**src/rtl/issue_ctrl.sv**
```systemverilog
// Single-slot in-order issue controller: holds one decoded instruction, checks it
// against a 32-entry busy scoreboard and hands it to the ALU, LSU or BRU.
module issue_ctrl #(
  parameter int unsigned CtrlW = 48
) (
  input  logic             clk_i,
  input  logic             rst_i,
  input  logic             in_valid_i,
  output logic             in_ready_o,
  input  logic [31:0]      in_pc_i,
  input  logic [4:0]       in_rs1_i,
  input  logic [4:0]       in_rs2_i,
  input  logic [4:0]       in_rd_i,
  input  logic             in_rs1_used_i,
  input  logic             in_rs2_used_i,
  input  logic             in_rd_used_i,
  input  logic [1:0]       in_fu_type_i,
  input  logic [CtrlW-1:0] in_ctrl_i,
  output logic             alu_valid_o,
  input  logic             alu_ready_i,
  output logic             lsu_valid_o,
  input  logic             lsu_ready_i,
  output logic             bru_valid_o,
  input  logic             bru_ready_i,
  output logic [31:0]      out_pc_o,
  output logic [4:0]       out_rs1_o,
  output logic [4:0]       out_rs2_o,
  output logic [4:0]       out_rd_o,
  output logic             out_rd_used_o,
  output logic [CtrlW-1:0] out_ctrl_o,
  input  logic             wb_valid_i,
  input  logic [4:0]       wb_rd_i,
  input  logic             flush_i,
  output logic             illegal_o,
  output logic [15:0]      stall_cnt_o
);

  localparam logic [0:0] StEmpty = 1'b0;
  localparam logic [0:0] StHeld  = 1'b1;

  localparam logic [1:0] FuAlu = 2'd0;
  localparam logic [1:0] FuLsu = 2'd1;
  localparam logic [1:0] FuBru = 2'd2;
  localparam logic [1:0] FuIll = 2'd3;

  logic [0:0]       state_q, state_d;
  logic [31:0]      pc_q;
  logic [4:0]       rs1_q, rs2_q, rd_q;
  logic             rs1_used_q, rs2_used_q, rd_used_q;
  logic [1:0]       fu_q;
  logic [CtrlW-1:0] ctrl_q;
  logic [31:0]      busy_q, busy_d;
  logic             illegal_q;
  logic [15:0]      stall_q, stall_d;

  logic [31:0] wb_clr, busy_eff;
  logic        held, hazard, issue_ok, fire, drop, accept;

  always_comb begin
    wb_clr = '0;
    if (wb_valid_i) wb_clr[wb_rd_i] = 1'b1;
    // A writeback in this cycle already unblocks the waiting instruction.
    busy_eff = busy_q & ~wb_clr;
    hazard   = (rs1_used_q && busy_eff[rs1_q]) ||
               (rs2_used_q && busy_eff[rs2_q]) ||
               (rd_used_q  && busy_eff[rd_q]);
  end

  always_comb begin
    held        = (state_q == StHeld);
    issue_ok    = held && !hazard && !flush_i && !rst_i;
    alu_valid_o = issue_ok && (fu_q == FuAlu);
    lsu_valid_o = issue_ok && (fu_q == FuLsu);
    bru_valid_o = issue_ok && (fu_q == FuBru);
    fire        = (alu_valid_o && alu_ready_i) || (lsu_valid_o && lsu_ready_i) ||
                  (bru_valid_o && bru_ready_i);
    drop        = held && !flush_i && (fu_q == FuIll);
    in_ready_o  = !rst_i && (!held || fire || drop || flush_i);
    accept      = in_valid_i && in_ready_o;
  end

  always_comb begin
    state_d = state_q;
    if (accept) begin
      state_d = StHeld;
    end else if (held && (fire || drop || flush_i)) begin
      state_d = StEmpty;
    end

    // Issue set is applied after the writeback clear so it wins on a collision.
    busy_d = busy_eff;
    if (fire && rd_used_q) busy_d[rd_q] = 1'b1;
    busy_d[0] = 1'b0;

    stall_d = stall_q;
    if (held && !flush_i && !drop && !fire && (stall_q != 16'hFFFF)) begin
      stall_d = stall_q + 16'd1;
    end
  end

  always_ff @(posedge clk_i) begin
    if (rst_i) begin
      state_q    <= StEmpty;
      pc_q       <= '0;
      rs1_q      <= '0;
      rs2_q      <= '0;
      rd_q       <= '0;
      rs1_used_q <= 1'b0;
      rs2_used_q <= 1'b0;
      rd_used_q  <= 1'b0;
      fu_q       <= '0;
      ctrl_q     <= '0;
      busy_q     <= '0;
      illegal_q  <= 1'b0;
      stall_q    <= '0;
    end else begin
      state_q   <= state_d;
      busy_q    <= busy_d;
      illegal_q <= drop;
      stall_q   <= stall_d;
      if (accept) begin
        pc_q       <= in_pc_i;
        rs1_q      <= in_rs1_i;
        rs2_q      <= in_rs2_i;
        rd_q       <= in_rd_i;
        rs1_used_q <= in_rs1_used_i;
        rs2_used_q <= in_rs2_used_i;
        rd_used_q  <= in_rd_used_i;
        fu_q       <= in_fu_type_i;
        ctrl_q     <= in_ctrl_i;
      end
    end
  end

  assign out_pc_o      = pc_q;
  assign out_rs1_o     = rs1_q;
  assign out_rs2_o     = rs2_q;
  assign out_rd_o      = rd_q;
  assign out_rd_used_o = rd_used_q;
  assign out_ctrl_o    = ctrl_q;
  assign illegal_o     = illegal_q;
  assign stall_cnt_o   = stall_q;

endmodule
```
**config.mk**
```make
export PLATFORM = asap7
export DESIGN_NAME = issue_ctrl
export DESIGN_NICKNAME = d
export VERILOG_FILES = /design/src/rtl/issue_ctrl.sv
export SDC_FILE = /design/constraint.sdc
export NUM_CORES = 1
export LEC_CHECK = 0
export BUFFER_PORTS_ARGS = -buffer_cell BUFx2_ASAP7_75t_R
export CORE_UTILIZATION = 50
export CORNER = TC
export DETAILED_ROUTE_END_ITERATION = 10
export PLACE_DENSITY = 0.82
export SLEW_MARGIN = 40
export SYNTH_ARGS = -nofsm -noshare
export SYNTH_HDL_FRONTEND = slang
export SYNTH_SLANG_ARGS = --single-unit
export TNS_END_PERCENT = 50
```
**constraint.sdc**
```tcl
# times in ps, capacitances in fF
create_clock -name clk_i -period 410 [get_ports clk_i]
set_input_delay 41 -clock clk_i [delete_from_list [all_inputs] [get_ports clk_i]]
set_output_delay 41 -clock clk_i [all_outputs]
set_load 1 [all_outputs]
```
==> flow_summary.json <==
{
  "status": "complete, but fails checks",
  "violations": "setup timing",
  "slowest_stage": "DFFHQNx1",
  "syn_area_um2": 128.3,
  "combPwrFrac_pct": 23.1,
  "drv_slew": 0,
  "fin_skew_ps": 9.233,
  "path_clk_slew_ps": 17,
  "hpwl_um": 2484,
  "clockBufferDepth": 2,
  "fillCellCount": 897,
  "fin_util_pct": 71.04,
  "cts_tree": "done",
  "grt_max_degree": 138,
  "wl_per_cell_um": 2.789,
  "routed_wl_um": 4429,
  "crit_family": "simple AND/OR/NAND/NOR gates",
  "htree_levels": 4,
  "yosys.area.top_type": "DFFHQNx1",
  "tightest_slew_ps": 178.9,
  "start_util_pct": 50.41,
  "cap_violations": 0,
  "wl_m2_um": 1295,
  "clkLatencyLatePin_ps": 88,
  "start_kind": "flip-flop",
  "gr-total-overflow": 0,
  "switchingPower_uw": 374.5,
  "netlist.area_leader.share_pct": 33.85,
  "syn_nets": 1089,
  "crit_end": "in_ready_o",
  "dr.pass1.iters": 4,
  "diodes": 0,
  "critPathCaptureType": "output pin",
  "die-area_um2": 324.8,
  "synthDistinctLibCells": 37,
  "cts_buffers": 17,
  "cts.sinks": 149,
  "path_depth": 10,
  "placementRows": 59,
  "ff2ff_setup_slack_ps": -62,
  "critPathMostFrequentCell": "NAND2x1",
  "synth.area.top_cells": "DFFHQNx1 (34%), AOI221x1 (16%), NOR2x1 (7.4%)",
  "hold_viol_final": 0,
  "hold_ws_ps": 1.058,
  "track_usage_pct": 14.68,
  "path_cells": "NAND2x1 -> OR2x2 -> AO21x1 -> AND4x1 -> OAI22x1 -> OA31x2 -> OR4x1 -> NAND2x1 -> AND2x4 -> BUFx6f",
  "critPathKind": "reg2out",
  "ant_nets": 0,
  "pwr_density_cell_nw_per_um2": 6760,
  "wl_m3_um": 2246,
  "drtIter0Drc": 329,
  "io_pins": 230,
  "p_int_uw": 848.2,
  "period_minus_slack_ps": 491.3,
  "postSynthCellCount": 976,
  "p_clk_share_pct": 37.7,
  "place_area_um2": 152.3,
  "grt_pass1_wl_um": 6085,
  "critPathMaxFanout": 6,
  "wl_m4_um": 643,
  "max_freq_mhz": 2035,
  "vias": 12700,
  "ys_ff_latch": 149,
  "fin_crit_sh_pct": 119.8,
  "finalNetCount": 1570,
  "ys_warn_count": 1,
  "min_path_type": "in2reg",
  "arrival_ps": 450,
  "die_y_um": 18.02,
  "fin_ws_ps": -81.30,
  "swShare_pct": 30.62,
  "core_um2": 254.6,
  "r2r_start": "out_rd_o[1]$_SDFFE_PP0P_",
  "gp_congestion": 0.6436,
  "crit_start": "out_rd_o[1]$_SDFFE_PP0P_",
  "ir_worst_vdd_uv": 3129,
  "totalPowerFinal_mw": 1.223,
  "route.detailed.drc": 0,
  "stdcell_area_um2": 180.9,
  "syn_to_final_growth_pct": 40.94,
  "final_common_cell": "BUFx2",
  "yosysSeqAreaShare_pct": 33.85,
  "finalSetupTns_ps": -6085,
  "rr_worst_depth": 13,
  "leakagePower_nw": 168.4,
  "portBuffers": 229,
  "dieWidth_um": 18.02,
  "final_cell_mix": "BUFx2 (388), DFFHQNx1 (149), INVx1 (133), NOR2x1 (108), AOI221x1 (101)",
  "synth_area_per_cell_um2": 0.1315,
  "async_flop_share_pct": 0,
  "drive_gt1_share_pct": 46.39,
  "max_stage_delay_ps": 73,
  "r2r-end": "out_ctrl_o[34]$_SDFFE_PP0P_",
  "viasPerCell": 8.000,
  "rsz0062_at_grt": "true",
  "path_buf_inv": 1,
  "ys.flop_type": "DFFHQNx1",
  "clockRootBuffer": "BUFx4",
  "finalSetupViolCount": 152,
  "grt_pass1_vias": 11650,
  "maxSlewHeadroom_pct": 44.10,
  "required_ps": 369,
  "seqPwrFrac_pct": 39.2
}
-- metrics by stage --
stage | instances | worst slack [ps]
global placement | 1351 | -47.22
floorplan | 976 | -34.42
detailed placement | 1351 | -51.98
global route | 1588 | -90.66
CTS | 1571 | -72.94
finish | 1588 | -81.30
-- synthesized netlist by cell type (6+ instances only) --
cell type	n
OR2x2	34
AND2x2	19
AOI221x1	101
OR3x1	76
AOI21x1	34
NAND2x1	32
NOR2x1	108
OA22x2	6
OR5x1	8
OR4x1	21
AO21x1	32
OA211x2	7
INVx1	137
BUFx2	53
DFFHQNx1	149
BUFx6f	18
AND5x1	13
AND3x1	35
AND4x1	28
BUFx3	6
OA21x2	13
-- power by group through the flow --
stage               Sequential [mW]  Combinational (mW)  Clock (mW)
floorplan                     0.488               0.137           0
global placement              0.491               0.208           0
detailed placement            0.491               0.210           0
CTS                           0.478               0.261       0.457
global route                  0.479               0.289       0.472
finish                        0.479               0.283       0.461
-- flip-flops by register name, indices dropped and copies added, names as in the netlist, 2 cells and up --
signal and count:
fu_q 2, out_pc_o 32, out_ctrl_o 48, busy_q 31, stall_cnt_o 16, out_rd_o 5, out_rs1_o 5, out_rs2_o 5
-- cell type report --
| cell class | instances | area [um2] | share of cell area, % |
|---|---|---|---|
| Inverter | 138 | 6.153 | 3.401 |
| Clock inverter | 12 | 2.260 | 1.249 |
| Multi-Input combinational cell | 610 | 72.08 | 39.85 |
| Timing Repair Buffer | 541 | 49.06 | 27.12 |
| Tap cell | 118 | 3.441 | 1.902 |
| Clock buffer | 20 | 4.447 | 2.458 |
| Sequential cell | 149 | 43.45 | 24.02 |
-- worst reg2reg max path, stage delays in order (launching register included) --
cell	delay, ps
DFFHQNx1	73
NAND2x1	47
OR2x2	33
AO21x1	16
AND4x1	37
OAI22x1	18
OA31x2	28
OR4x1	45
BUFx3	27
AO21x2	38
BUFx6f	27
BUFx12f	19
BUFx12f	24
AOI221x1	22
-- timing repair --
| item | 4_1_cts | 5_1_grt |
|---|---|---|
| hold endpoints to repair | 101 | 10 |
| cloned | 15 | 7 |
| setup buffers | 21 | 3 |
| resized for setup | 70 | 35 |
| setup endpoints to repair | 149 | 152 |
| pin swaps | 36 | 22 |
| hold buffers | 154 | 10 |
-- cells by family (layout without fill, tap and decap cells) --
group           Yosys count  count (layout)  share of synthesized area (%)
simple gates            379             379                          27.14
compound gates          231             231                          28.65
buf+inv                 217             711                          10.36
flops                   149             149                          33.85
-- routing by layer --
layer / vias to the layer above / GRT usage (%) / part of all wire, %
M7: - / 0 / 0
M5: 2 / 4.500 / 5.5
M1: 4460 / - / -
M2: 6607 / 30.43 / 29
M6: 2 / 0 / 0
M3: 1345 / 31.10 / 51
M4: 288 / 5.391 / 15
-- how the worst min path moves through the flow --
stage	endpoint	start	cells past startpoint	slack, ps
2_1_floorplan	stall_cnt_o[15]$_SDFFE_PP0P_	stall_cnt_o[15]$_SDFFE_PP0P_	1	54
3_3_place_gp	stall_cnt_o[15]$_SDFFE_PP0P_	stall_cnt_o[15]$_SDFFE_PP0P_	1	56
3_5_place_dp	stall_cnt_o[15]$_SDFFE_PP0P_	stall_cnt_o[15]$_SDFFE_PP0P_	1	57
4_1_cts	out_ctrl_o[36]$_SDFFE_PP0P_	in_ctrl_i[36]	4	0.04
5_1_grt	out_ctrl_o[36]$_SDFFE_PP0P_	in_ctrl_i[36]	4	-0.05
6_report	out_pc_o[8]$_SDFFE_PP0P_	in_pc_i[8]	4	1
No activity file was read; power rests on OpenSTA's default activity.
